## src/rtl/fifo_wr_ctrl.sv

```systemverilog
// fifo_wr_ctrl: async FIFO write side -- RAM write port, Gray write pointer, synchronized read pointer, level and status flags.
module fifo_wr_ctrl #(
  parameter int ABITS = 10,
  parameter int DBITS = 16,
  parameter int FTHR  = 800
) (
  input  logic             wrclk,
  input  logic             rst,
  input  logic             wr_en,
  input  logic [DBITS-1:0] wr_din,
  input  logic [ABITS:0]   rd_gray_ptr,
  input  logic             ovf_clr,
  output logic [ABITS:0]   wr_gray_ptr,
  output logic             ram_we,
  output logic [ABITS-1:0] ram_waddr,
  output logic [DBITS-1:0] ram_wdata,
  output logic             wr_full,
  output logic             wr_afull,
  output logic [ABITS:0]   wr_level,
  output logic             wr_ovf
);
  logic [1:0]       rst_sq;
  logic             arst;
  logic [ABITS:0]   wr_bin_q, bin_d, gray_d, level_d, rd_s0_q, rd_s1_q, rd_bin;
  logic             accept, full_d, afull_d, ovf_d;
  // reset asserts immediately, releases two wrclk edges later
  always_ff @(posedge wrclk or posedge rst)
    if (rst) rst_sq <= '1;
    else     rst_sq <= {rst_sq[0], 1'b0};
  assign arst = rst_sq[1];
  for (genvar g = 0; g <= ABITS; g++) begin : g_g2b
    assign rd_bin[g] = ^rd_s1_q[ABITS:g];
  end
  assign accept  = wr_en & ~wr_full;
  assign bin_d   = wr_bin_q + (ABITS+1)'(accept);
  assign gray_d  = bin_d ^ (bin_d >> 1);
  assign level_d = bin_d - rd_bin;
  assign full_d  = gray_d == {~rd_s1_q[ABITS:ABITS-1], rd_s1_q[ABITS-2:0]};
  assign afull_d = level_d >= (ABITS+1)'(FTHR);
  assign ovf_d   = (wr_en & wr_full) | (wr_ovf & ~ovf_clr);
  always_ff @(posedge wrclk or posedge arst)
    if (arst) begin
      wr_bin_q    <= '0;
      rd_s0_q     <= '0;
      rd_s1_q     <= '0;
      wr_gray_ptr <= '0;
      ram_we      <= 1'b0;
      ram_waddr   <= '0;
      ram_wdata   <= '0;
      wr_full     <= 1'b0;
      wr_afull    <= 1'b0;
      wr_level    <= '0;
      wr_ovf      <= 1'b0;
    end else begin
      rd_s0_q     <= rd_gray_ptr;
      rd_s1_q     <= rd_s0_q;
      wr_bin_q    <= bin_d;
      wr_gray_ptr <= gray_d;
      ram_we      <= accept;
      if (accept) begin
        ram_waddr <= wr_bin_q[ABITS-1:0];
        ram_wdata <= wr_din;
      end
      wr_full     <= full_d;
      wr_afull    <= afull_d;
      wr_level    <= level_d;
      wr_ovf      <= ovf_d;
    end
endmodule
```

## config.mk

```make
export PLATFORM = asap7
export DESIGN_NAME = fifo_wr_ctrl
export DESIGN_NICKNAME = d
export VERILOG_FILES = /design/src/rtl/fifo_wr_ctrl.sv
export SDC_FILE = /design/constraint.sdc
export NUM_CORES = 1
export LEC_CHECK = 0
export BUFFER_PORTS_ARGS = -buffer_cell BUFx2_ASAP7_75t_R
export CAP_MARGIN = 30
export CORE_UTILIZATION = 51
export CORNER = BC
export CTS_CLUSTER_DIAMETER = 5
export CTS_CLUSTER_SIZE = 28
export DETAILED_ROUTE_END_ITERATION = 10
export PLACE_DENSITY = 0.77
export SKIP_CTS_REPAIR_TIMING = 1
export SLEW_MARGIN = 20
export SYNTH_ARGS = -nofsm -noshare
export SYNTH_HDL_FRONTEND = slang
export SYNTH_SLANG_ARGS = --single-unit
```

## constraint.sdc

```tcl
# times in ps, capacitances in fF
create_clock -name wrclk -period 600 [get_ports wrclk]
set_clock_uncertainty 5 [all_clocks]
set_input_delay 30 -clock wrclk [delete_from_list [all_inputs] [get_ports wrclk]]
set_output_delay 30 -clock wrclk [all_outputs]
set_load 5 [all_outputs]
```

==> run_results.csv, run 1 <==
group,metric,value,unit
run_status,outcome,"completed",
clocking,clkTransAtPathRegs,19,ps
die,floorplan.die.height,13.0,um
clocking,cts_num_sinks,86,
worst_setup_path,cp.required,629,ps
worst_setup_path,setup.worst_path.end_class,"flop",
die,core_area,118,sq um
logic_synthesis,synthArstFlopShare,100,%
sta,worst-slew-pin-transition,131,ps
sta,setup_slack,181,ps
sta,layout_min_cycle_time,419,ps
finish,layout-drive-gt1-share,46.5,%
sta,fmaxAchievable,2390,MHz
clocking,tritoncts,"built",
placed_design,dpl_worst_slack,185,ps
die,die_width,13.0,um
worst_setup_path,timing.critical_path.arrival,448,ps
pwr,p_leak,40.4,nW
placed_design,finalWeightedCongestion,0.540,
sta,rsz0062_at_grt,"false",
logic_synthesis,synth_warnings,1,
finish,nFillCells,611,
worst_setup_path,critical_path_peak_fanout,5,
drt,num_vias,3864,
drt,postRouteWirelength,1.01,mm
sta,final_hold_viol_count,0,
flow_run,drv_cap,0,
clocking,h_tree_levels,3,
drt,drt_first_iter_violations,102,
sta,timing.hold.ws,5.58,ps
finish,sequential_cell_area,32.6,sq um
worst_setup_path,regToRegStartpoint,"rd_s1_q[7]",
logic_synthesis,synthesis.area,61.4,sq um
grt,pin_count_of_the_biggest_net_entering_global_routing,53,
drt,drc,0,
drt,wl_m4,109,um
die,io_pins,83,
placed_design,portBuffers,82,
sta,min_period_over_period,69.9,%
clocking,clk_path_buf_depth,2,
finish,multiInputGateArea,24.3,sq um
pwr,power_per_cell_area,13700,mW/mm^2
clocking,cts_root_buffer,"BUFx4_ASAP7_75t_R",
pwr,power.ir.vdd_worst,5300,uV
logic_synthesis,netlist-cell-type-count,34,
grt,gr-total-overflow,0,
logic_synthesis,synth_area_per_cell,0.162,sq um
drt,route.layer.m2.wl,356,um
finish,final_nets,633,
placed_design,dpl.hpwl,756,um
clocking,tritoncts.num_buffers,9,
grt,grt_pass1_vias,3520,
logic_synthesis,synthesis.instances,380,
worst_setup_path,worst_r2r_path_depth,16,
drt,post_drt_wl_per_cell,1.48,um
drt,antenna_left,0,
drt,m3WireLength,505,um
clocking,insertion_delay,48,ps
finish,areaGrowthSynthToFinish,27.7,%
worst_hold_path,hold_class,"input pin to asynchronous set/reset pin",
sta,finalSetupViolations,0,
logic_synthesis,synth_sequential_area_ratio,53.1,%
drt,drtPass1Iterations,4,
finish,antenna_cells,0,
grt,grt.total_usage,7.43,%
drt,detail_route.vias_per_cell,5.63,
sta,max_slew_margin,59.2,%
worst_setup_path,worstReg2RegEnd,"wr_afull",
die,die_area,168,sq um
sta,report.final.slew_viol_count,0,
die,rows,40,
worst_setup_path,timing.reg2reg.setup_slack,181,ps
sta,fin_tns_setup,0,ps
grt,grt_pass1_wl,1.60,mm
worst_setup_path,path_class,"flop to flop",
logic_synthesis,synthFlopType,"DFFASRHQNx1_ASAP7_75t_R",
worst_setup_path,critPathLaunchType,"flop",
placed_design,placedInstanceArea,72.4,sq um
logic_synthesis,yosys_register_bits,86,
die,initial_utilization,52.1,%
finish,fin_area,78.5,sq um
==> cell usage in the layout, fill, tap and decap left out, types with 2 or more instances in the layout <==
cell / instances
AOI21x1_ASAP7_75t_R: 8
OR5x1_ASAP7_75t_R: 2
OR2x2_ASAP7_75t_R: 25
OA22x2_ASAP7_75t_R: 2
AO221x1_ASAP7_75t_R: 4
TIEHIx1_ASAP7_75t_R: 86
NAND2x1_ASAP7_75t_R: 10
AND2x2_ASAP7_75t_R: 15
OA21x2_ASAP7_75t_R: 22
INVx3_ASAP7_75t_R: 3
MAJx2_ASAP7_75t_R: 2
BUFx4_ASAP7_75t_R: 9
NOR2x1_ASAP7_75t_R: 3
XOR2x2_ASAP7_75t_R: 7
XNOR2x1_ASAP7_75t_R: 7
XNOR2x2_ASAP7_75t_R: 49
BUFx12_ASAP7_75t_R: 3
AO21x1_ASAP7_75t_R: 10
OR4x1_ASAP7_75t_R: 2
INVx1_ASAP7_75t_R: 76
OA211x2_ASAP7_75t_R: 3
OAI21x1_ASAP7_75t_R: 6
OR3x1_ASAP7_75t_R: 10
BUFx2_ASAP7_75t_R: 136
DFFASRHQNx1_ASAP7_75t_R: 86
AND3x1_ASAP7_75t_R: 8
==> power by group <==
part,switching [mW],internal [mW],total (mW)
Combinational,0.285,0.318,0.603
Sequential,0.0437,0.287,0.331
Clock,0.0728,0.0696,0.142
Total,0.401,0.675,1.08
==> synth_stat cells, drive strengths merged (3+ instances only) <==
master,instances,area (sq um)
AND2,16,1.46
AND3,8,0.700
AO21,10,0.875
AO221,4,0.583
AOI21,8,0.933
BUF,13,1.12
DFFASRHQN,86,32.6
INV,76,3.32
NAND2,11,1.02
NOR2,3,0.262
OA21,22,2.25
OA211,3,0.350
OAI21,6,0.700
OR2,25,2.19
OR3,10,0.875
XNOR2,56,9.08
XOR2,7,1.12
==> worst max-delay path, cell delays in order, from the launching register on <==
cell                     delay, ps
DFFASRHQNx1_ASAP7_75t_R         62
XNOR2x1_ASAP7_75t_R             27
XNOR2x1_ASAP7_75t_R             22
XNOR2x1_ASAP7_75t_R             25
XNOR2x2_ASAP7_75t_R             33
XNOR2x2_ASAP7_75t_R             27
OR2x2_ASAP7_75t_R               17
FAx1_ASAP7_75t_R                15
INVx1_ASAP7_75t_R               12
MAJx2_ASAP7_75t_R               23
OA211x2_ASAP7_75t_R             22
OA22x2_ASAP7_75t_R              22
OA22x2_ASAP7_75t_R              20
OAI21x1_ASAP7_75t_R             13
AO221x1_ASAP7_75t_R             24
OR3x1_ASAP7_75t_R               16
AO32x1_ASAP7_75t_R              18
==> layout make-up <==
cell class	count	share of cell area, %
Inverter	76	4.24
Tap cell	80	2.97
Clock inverter	4	0.409
Sequential cell	86	41.5
Timing Repair Buffer	138	13.0
Multi-Input combinational cell	203	31.0
Clock buffer	12	1.99
Tie cell	87	4.85
==> sequential cells by signal, summed over array words and instances, names as in the netlist <==
register and cells:
ram_wdata 16, rd_s0_q 11, rd_s1_q 11, wr_bin_q 11
wr_level 11, ram_waddr 10, wr_gray_ptr 10, rst_sq 2
ram_we 1, wr_afull 1, wr_full 1, wr_ovf 1
==> routing by layer <==
metal | part of all wire [%] | track usage [%]
M2 | 35 | 16.7
M3 | 50 | 14.1
M4 | 11 | 3.06
M5 | 4.1 | 3.06
M6 | 0 | 0
M7 | 0 | 0
==> logic make-up after synthesis <==
logic type / count (synthesis) / synth area share, %
buffers and inverters: 89 / 7.24
flip-flops: 86 / 53.1
AND/OR/NAND/NOR: 79 / 11.7
XOR/XNOR: 63 / 16.6
AO/OA/AOI/OAI: 58 / 10.5
adder cells (fa/ha/maj): 3 / 0.760
other: 2 / 0.142
==> per-stage QoR <==
step | total power, mW | instances | utilization [%]
floorplan | 0.843 | 465 | -
global placement | 0.926 | 615 | 61.5
detailed placement | 0.932 | 615 | 61.5
CTS | 1.07 | 631 | 63.1
global route | 1.11 | 686 | 66.6
finish | 1.08 | 686 | 66.6
==> how the worst max path moves through the flow <==
stage,slack [ps],endpoint,startpoint,cells after the start
2_1_floorplan,204,wr_afull,rd_s1_q[9],16
3_3_place_gp,192,wr_afull,rd_s1_q[7],16
3_5_place_dp,185,wr_afull,rd_s1_q[7],16
4_1_cts,182,wr_afull,rd_s1_q[7],16
5_1_grt,170,wr_afull,rd_s1_q[7],16
6_report,181,wr_afull,rd_s1_q[7],16
(Power assumes the default switching activity.)
==> run 2: changes to the inputs <==
--- a/config.mk
+++ b/config.mk
@@ -5,6 +5,7 @@
 export SDC_FILE = /design/constraint.sdc
 export NUM_CORES = 1
 export LEC_CHECK = 0
+export ABC_AREA = 1
 export BUFFER_PORTS_ARGS = -buffer_cell BUFx2_ASAP7_75t_R
 export CAP_MARGIN = 30
 export CORE_UTILIZATION = 51
@@ -12,7 +13,7 @@
 export CTS_CLUSTER_DIAMETER = 5
 export CTS_CLUSTER_SIZE = 28
 export DETAILED_ROUTE_END_ITERATION = 10
-export PLACE_DENSITY = 0.77
+export PLACE_DENSITY = 0.76
 export SKIP_CTS_REPAIR_TIMING = 1
 export SLEW_MARGIN = 20
 export SYNTH_ARGS = -nofsm -noshare
==> constraint.sdc (replaced) <==
# times in ps, capacitances in fF
create_clock -name wrclk -period 400 [get_ports wrclk]
set_clock_uncertainty 5 [all_clocks]
set_input_delay 20 -clock wrclk [delete_from_list [all_inputs] [get_ports wrclk]]
set_output_delay 20 -clock wrclk [all_outputs]
set_load 5 [all_outputs]
==> run 2 against run 1 <==
Effect of this change: maximum frequency rose by 17%; global-route usage is 0.75 points higher; via count increased by 31%; design area grew 19%; sequential cell count unchanged; hold slack got worse by 2.6 ps; clock power grew 44%; non-clock buffer count rose by 30.
==> run_results.csv, run 2 <==
group,metric,value,unit
grt,gr-total-overflow,0,
placed_design,place_inst,773,
die,floorplan.die.height,14.1,um
sta,min_period_over_period,89.5,%
sta,report.final.slew_viol_count,0,
worst_setup_path,slowest_delay,58,ps
die,core_area,143,sq um
sta,timing.hold.ws,2.97,ps
drt,post_drt_wl_per_cell,1.53,um
sta,layout_min_cycle_time,358,ps
worst_hold_path,hold_class,"input pin to flop",
worst_setup_path,critPathLaunchType,"flop",
worst_setup_path,critical_path.slowest_cell,"DFFASRHQNx1_ASAP7_75t_R",
worst_setup_path,cp.required,430,ps
drt,detail_route.vias_per_cell,5.83,
worst_setup_path,setup.worst_path.end_class,"flop",
sta,setup_slack,42.2,ps
logic_synthesis,synth_top_area_share,43.8,%
sta,rsz0062_at_grt,"false",
logic_synthesis,netlist-cell-type-count,29,
logic_synthesis,synth_commonest_cells,"INVx1_ASAP7_75t_R (122), DFFASRHQNx1_ASAP7_75t_R (86), XOR2x2_ASAP7_75t_R (47)",
clocking,insertion_delay,49,ps
flow_run,drv_cap,0,
drt,drt_first_iter_violations,85,
clocking,tritoncts,"built",
placed_design,portBuffers,82,
sta,final_hold_viol_count,0,
placed_design,dpl_worst_slack,46.1,ps
die,initial_utilization,52.0,%
logic_synthesis,yosys_register_bits,86,
drt,num_vias,5080,
die,rows,44,
clocking,h_tree_levels,3,
finish,highest_count_cells_in_the_layout_ignoring_fill_and_taps,"BUFx2_ASAP7_75t_R (165), INVx1_ASAP7_75t_R (122), DFFASRHQNx1_ASAP7_75t_R (86), TIEHIx1_ASAP7_75t_R (86), XOR2x2_ASAP7_75t_R (47)",
worst_setup_path,critical_path_peak_fanout,8,
worst_setup_path,cpLargestDelayFamily,"XOR/XNOR gates",
pwr,p_leak,46.2,nW
placed_design,dpl.hpwl,1.02,mm
drt,route.layer.m2.wl,486,um
logic_synthesis,synthArstFlopShare,100,%
worst_setup_path,timing.critical_path.arrival,388,ps
finish,layout-drive-gt1-share,33.3,%
clocking,clkTransAtPathRegs,20,ps
logic_synthesis,synthesis.area,74.4,sq um
logic_synthesis,synth_area_leaders,"DFFASRHQNx1_ASAP7_75t_R (44%), XOR2x2_ASAP7_75t_R (10%), INVx1_ASAP7_75t_R (7.2%)",
pwr,power_per_cell_area,18100,mW/mm^2
die,die_width,14.1,um
worst_setup_path,path_class,"flop to flop",
worst_setup_path,timing.critical_path.cells,"XOR2x2 -> XOR2x2 -> NAND2x2 -> AOI21x1 -> NOR2x1 -> FAx1 -> NOR3x1 -> NAND3x1 -> AOI21x1 -> NOR2x1 -> XOR2x2 -> NAND2x1 -> OAI21x1",
drt,drc,0,
grt,grt_pass1_wl,2.07,mm
logic_synthesis,synth_sequential_area_ratio,43.8,%
sta,worst-slew-pin-transition,133,ps
clocking,cts_num_sinks,86,
finish,max_flop_register,"ram_wdata",
finish,fin_cells,871,
finish,finalCoreUtilization,65.4,%
finish,antenna_cells,0,
clocking,tritoncts.num_buffers,9,
clocking,clk_path_buf_depth,2,
sta,fin_tns_setup,0,ps
placed_design,finalWeightedCongestion,0.619,
logic_synthesis,synthFlopType,"DFFASRHQNx1_ASAP7_75t_R",
logic_synthesis,synthesis.instances,527,
logic_synthesis,synth_area_per_cell,0.141,sq um
drt,antenna_left,0,
sta,fmaxAchievable,2790,MHz
worst_setup_path,timing.critical_path.buf_inv,0,
die,die_area,198,sq um
run_status,outcome,"completed",
pwr,power.ir.vdd_worst,4710,uV
drt,drtPass1Iterations,4,
finish,largest_register_ff_count,16,
logic_synthesis,synthMostInstantiatedCell,"INVx1_ASAP7_75t_R",
grt,grt_pass1_vias,4544,
finish,final_nets,810,
sta,max_slew_margin,58.3,%
drt,postRouteWirelength,1.34,mm
drt,m3WireLength,674,um
die,io_pins,83,
drt,routed.top_layer,"M6",
grt,grt.total_usage,8.18,%
grt,pin_count_of_the_biggest_net_entering_global_routing,53,
clocking,cts_root_buffer,"BUFx4_ASAP7_75t_R",
drt,wl_m4,118,um
finish,most_common_cell_after_layout_fill_and_taps_aside,"BUFx2_ASAP7_75t_R",
logic_synthesis,synth_warnings,1,
logic_synthesis,synth_largest_area_cell,"DFFASRHQNx1_ASAP7_75t_R",
finish,areaGrowthSynthToFinish,25.9,%
sta,finalSetupViolations,0,
worst_setup_path,cpMostUsedCell,"XOR2x2_ASAP7_75t_R",
## run 2: final cells by class
class | count | area [sq um]
fillers | 738 | 49.4
tie cells | 87 | 3.81
flip-flops and latches | 86 | 32.6
clock buffers | 11 | 1.22
well taps | 88 | 2.57
repair buffers | 168 | 12.3
multi-input cells | 300 | 35.0
clock inverters | 5 | 0.496
inverters | 126 | 5.58
## run 2: cell families (layout without fill, tap and decap cells)
family          after synthesis  count (layout)  synth area share, %
other cells                   2              87                0.118
simple gates                143             143                 20.3
fa+ha+maj                     2               2                0.451
flops                        86              86                 43.8
xor+xnor                     56              56                 12.1
buf+inv                     139             310                 8.92
compound gates               99              99                 14.3
## run 2: worst paths after layout
path	startpoint	to	slack (ps)	depth (start not counted)
hold / removal	ovf_clr	wr_ovf	3	5
hold reg to reg	rd_s0_q[7]	rd_s1_q[7]	24	1
max in group asynchronous	rst_sq[1]	wr_afull	300	1
setup reg to reg	rd_s1_q[9]	wr_afull	42	13
min in group asynchronous	rst	rst_sq[1]	7	6
setup / recovery	rd_s1_q[9]	wr_afull	42	13
## run 2: per-stage QoR
step | area (sq um) | total power, mW
global placement | 85.9 | 1.48
CTS | 87.6 | 1.69
detailed placement | 85.9 | 1.49
global route | 93.6 | 1.76
finish | 93.6 | 1.70
floorplan | 78.1 | 1.34
## run 2: report_power, final
group	total (mW)	internal [mW]	switching, mW	leakage [nW]
sequential	0.458	0.405	0.0531	10.1
combinational	1.04	0.420	0.616	34.8
clock	0.204	0.0837	0.120	1.35
total	1.70	0.908	0.790	46.2
## run 2: tightest hold or removal path, stage by stage
cell                delay, ps
BUFx2_ASAP7_75t_R          10
BUFx2_ASAP7_75t_R          11
BUFx2_ASAP7_75t_R          11
INVx1_ASAP7_75t_R           4
AO22x1_ASAP7_75t_R         13
## run 2: routing by layer
metal | track usage (%) | vias to the layer above
M3 | 16.1 | 260
M6 | 0 | 0
M1 | - | 2003
M5 | 3.08 | 3
M4 | 2.75 | 49
M7 | 0 | -
M2 | 18.3 | 2765
==> run 3: changes to the inputs <==
--- a/config.mk
+++ b/config.mk
@@ -6,14 +6,16 @@
 export NUM_CORES = 1
 export LEC_CHECK = 0
 export ABC_AREA = 1
-export BUFFER_PORTS_ARGS = -buffer_cell BUFx2_ASAP7_75t_R
 export CAP_MARGIN = 30
+export CELL_PAD_IN_SITES_DETAIL_PLACEMENT = 0
+export CELL_PAD_IN_SITES_GLOBAL_PLACEMENT = 1
 export CORE_UTILIZATION = 51
 export CORNER = BC
 export CTS_CLUSTER_DIAMETER = 5
 export CTS_CLUSTER_SIZE = 28
 export DETAILED_ROUTE_END_ITERATION = 10
-export PLACE_DENSITY = 0.76
+export DONT_BUFFER_PORTS = 1
+export PLACE_DENSITY = 0.84
 export SKIP_CTS_REPAIR_TIMING = 1
 export SLEW_MARGIN = 20
 export SYNTH_ARGS = -nofsm -noshare
--- a/constraint.sdc
+++ b/constraint.sdc
@@ -3,4 +3,4 @@
 set_clock_uncertainty 5 [all_clocks]
 set_input_delay 20 -clock wrclk [delete_from_list [all_inputs] [get_ports wrclk]]
 set_output_delay 20 -clock wrclk [all_outputs]
-set_load 5 [all_outputs]
+set_load 10 [all_outputs]
==> run 3 against run 2 <==
Effect of this change: clock-buffer cell count increased by 1; global-route usage decreased by 0.087 points; core utilization decreased by 2.7 points; die area unchanged; critical path depth unchanged; via count decreased by 5.5%; register-to-register slack got worse by 2 ps; cell count decreased by 6.0%; combinational power increased by 4%; clock power decreased by 2%; first-iteration DRC count decreased by 4.7%; critical path type unchanged; highest routed layer is now M5.
==> run_results.csv, run 3 (same netlist as run 2, synthesis figures left out) <==
group,metric,value,unit
clocking,insertion_delay,49,ps
worst_hold_path,hold_start,"ovf_clr",
worst_setup_path,regToRegStartpoint,"rd_s1_q[9]",
finish,multiInputGateArea,35.0,sq um
sta,min_period_over_period,89.9,%
sta,rsz0062_at_grt,"false",
worst_setup_path,timing.critical_path.arrival,389,ps
pwr,power.ir.vdd_worst,4500,uV
finish,highest_count_cells_in_the_layout_ignoring_fill_and_taps,"INVx1_ASAP7_75t_R (122), BUFx2_ASAP7_75t_R (114), DFFASRHQNx1_ASAP7_75t_R (86), TIEHIx1_ASAP7_75t_R (86), XOR2x2_ASAP7_75t_R (47)",
finish,finalCoreUtilization,62.7,%
clocking,h_tree_levels,3,
pwr,power_per_cell_area,19400,mW/mm^2
sta,finalSetupViolations,0,
finish,areaGrowthSynthToFinish,20.7,%
sta,final_hold_viol_count,0,
worst_setup_path,cp.required,429,ps
finish,largest_register_ff_count,16,
grt,grt_pass1_vias,4114,
finish,layout-drive-gt1-share,28.6,%
placed_design,dpl.hpwl,981,um
finish,sequential_cell_area,32.6,sq um
worst_setup_path,timing.critical_path.from,"rd_s1_q[9]",
worst_setup_path,critical_path_peak_fanout,8,
sta,setup_slack,40.4,ps
sta,layout_min_cycle_time,360,ps
worst_setup_path,path_class,"flop to flop",
worst_setup_path,timing.reg2reg.setup_slack,40,ps
sta,max_slew_margin,59.5,%
drt,drtPass1Iterations,4,
die,initial_utilization,52.0,%
sta,worst-slew-pin-transition,129,ps
die,rows,44,
placed_design,dpl_worst_slack,46.3,ps
clocking,clkTransAtPathRegs,20,ps
clocking,clk_path_buf_depth,2,
drt,postRouteWirelength,1.33,mm
clocking,tritoncts,"built",
flow_run,drv_cap,0,
worst_hold_path,hold_class,"input pin to flop",
clocking,cts_num_sinks,86,
drt,post_drt_wl_per_cell,1.62,um
grt,grt.total_usage,8.09,%
placed_design,finalWeightedCongestion,0.611,
clocking,tritoncts.num_buffers,9,
pwr,p_leak,43.8,nW
sta,report.final.slew_viol_count,0,
grt,pin_count_of_the_biggest_net_entering_global_routing,59,
die,die_area,198,sq um
worst_setup_path,setup.worst_path.end_class,"flop",
worst_setup_path,critPathLaunchType,"flop",
finish,most_common_cell_after_layout_fill_and_taps_aside,"INVx1_ASAP7_75t_R",
finish,final_nets,758,
die,core_area,143,sq um
die,die_width,14.1,um
drt,drt_first_iter_violations,81,
clocking,cts_root_buffer,"BUFx4_ASAP7_75t_R",
sta,fin_tns_setup,0,ps
drt,drc,0,
finish,antenna_cells,0,
finish,max_flop_register,"ram_wdata",
drt,antenna_left,0,
run_status,outcome,"completed",
grt,gr-total-overflow,0,
die,floorplan.die.height,14.1,um
die,io_pins,83,
drt,num_vias,4801,
sta,timing.hold.ws,2.72,ps
drt,detail_route.vias_per_cell,5.86,
grt,grt_pass1_wl,2.01,mm
finish,nFillCells,723,
sta,fmaxAchievable,2780,MHz
placed_design,portBuffers,0,
-- run 3: changes by cell type in the layout (fill, tap and decap cells not counted), sizes merged --
| cell | before | now |
|---|---|---|
| BUF | 179 | 128 |
| INV | 131 | 130 |
-- run 3: where the power goes --
group	leakage, nW	switching, mW	internal, mW	total, mW
registers	10.1	0.0534	0.405	0.459
logic	32.4	0.710	0.371	1.08
clock network	1.28	0.115	0.0839	0.199
total	43.8	0.879	0.860	1.74
-- run 3: critical path, stage by stage (launching register included) --
cell,delay [ps]
DFFASRHQNx1_ASAP7_75t_R,58
XOR2x2_ASAP7_75t_R,45
XOR2x2_ASAP7_75t_R,43
NAND2x2_ASAP7_75t_R,16
AOI21x1_ASAP7_75t_R,15
NOR2x1_ASAP7_75t_R,19
FAx1_ASAP7_75t_R,28
NOR3x1_ASAP7_75t_R,25
NAND3x1_ASAP7_75t_R,22
AOI21x1_ASAP7_75t_R,13
NOR2x1_ASAP7_75t_R,10
XOR2x2_ASAP7_75t_R,26
NAND2x1_ASAP7_75t_R,8
OAI21x1_ASAP7_75t_R,9
-- run 3: worst paths after layout --
path	endpoint	cells after the start
max	wr_afull	13
min	wr_ovf	5
max reg2reg	wr_afull	13
min reg2reg	rd_s1_q[1]	1
max in group asynchronous	wr_afull	1
min in group asynchronous	rst_sq[0]	6
-- run 3: per-layer routing --
metal  vias up  share of wire (%)  GRT usage (%)  wire [um]
M1        1899                  -              -          -
M2        2611                 38           17.9        499
M3         224                 49           15.9        656
M4          67                8.1           2.51        107
M5           0                4.8           3.57         63
M6           0                  0              0          0
M7           -                  0              0          0
-- run 3: area by class of cell --
class | instances | area share [%]
repair buffers | 116 | 9.49
tie cells | 87 | 4.24
flip-flops and latches | 86 | 36.3
well taps | 88 | 2.86
inverters | 126 | 6.22
multi-input cells | 300 | 39.0
clock buffers | 12 | 1.45
clock inverters | 4 | 0.406
-- run 3: stage by stage --
| step | power (mW) | instances | cell area, sq um |
|---|---|---|---|
| 6_report | 1.74 | 819 | 89.8 |
| 5_1_grt | 1.80 | 819 | 89.8 |
| 4_1_cts | 1.72 | 707 | 81.6 |
| 3_5_place_dp | 1.53 | 691 | 79.9 |
| 3_3_place_gp | 1.52 | 691 | 79.9 |
| 2_1_floorplan | 1.46 | 612 | 78.1 |
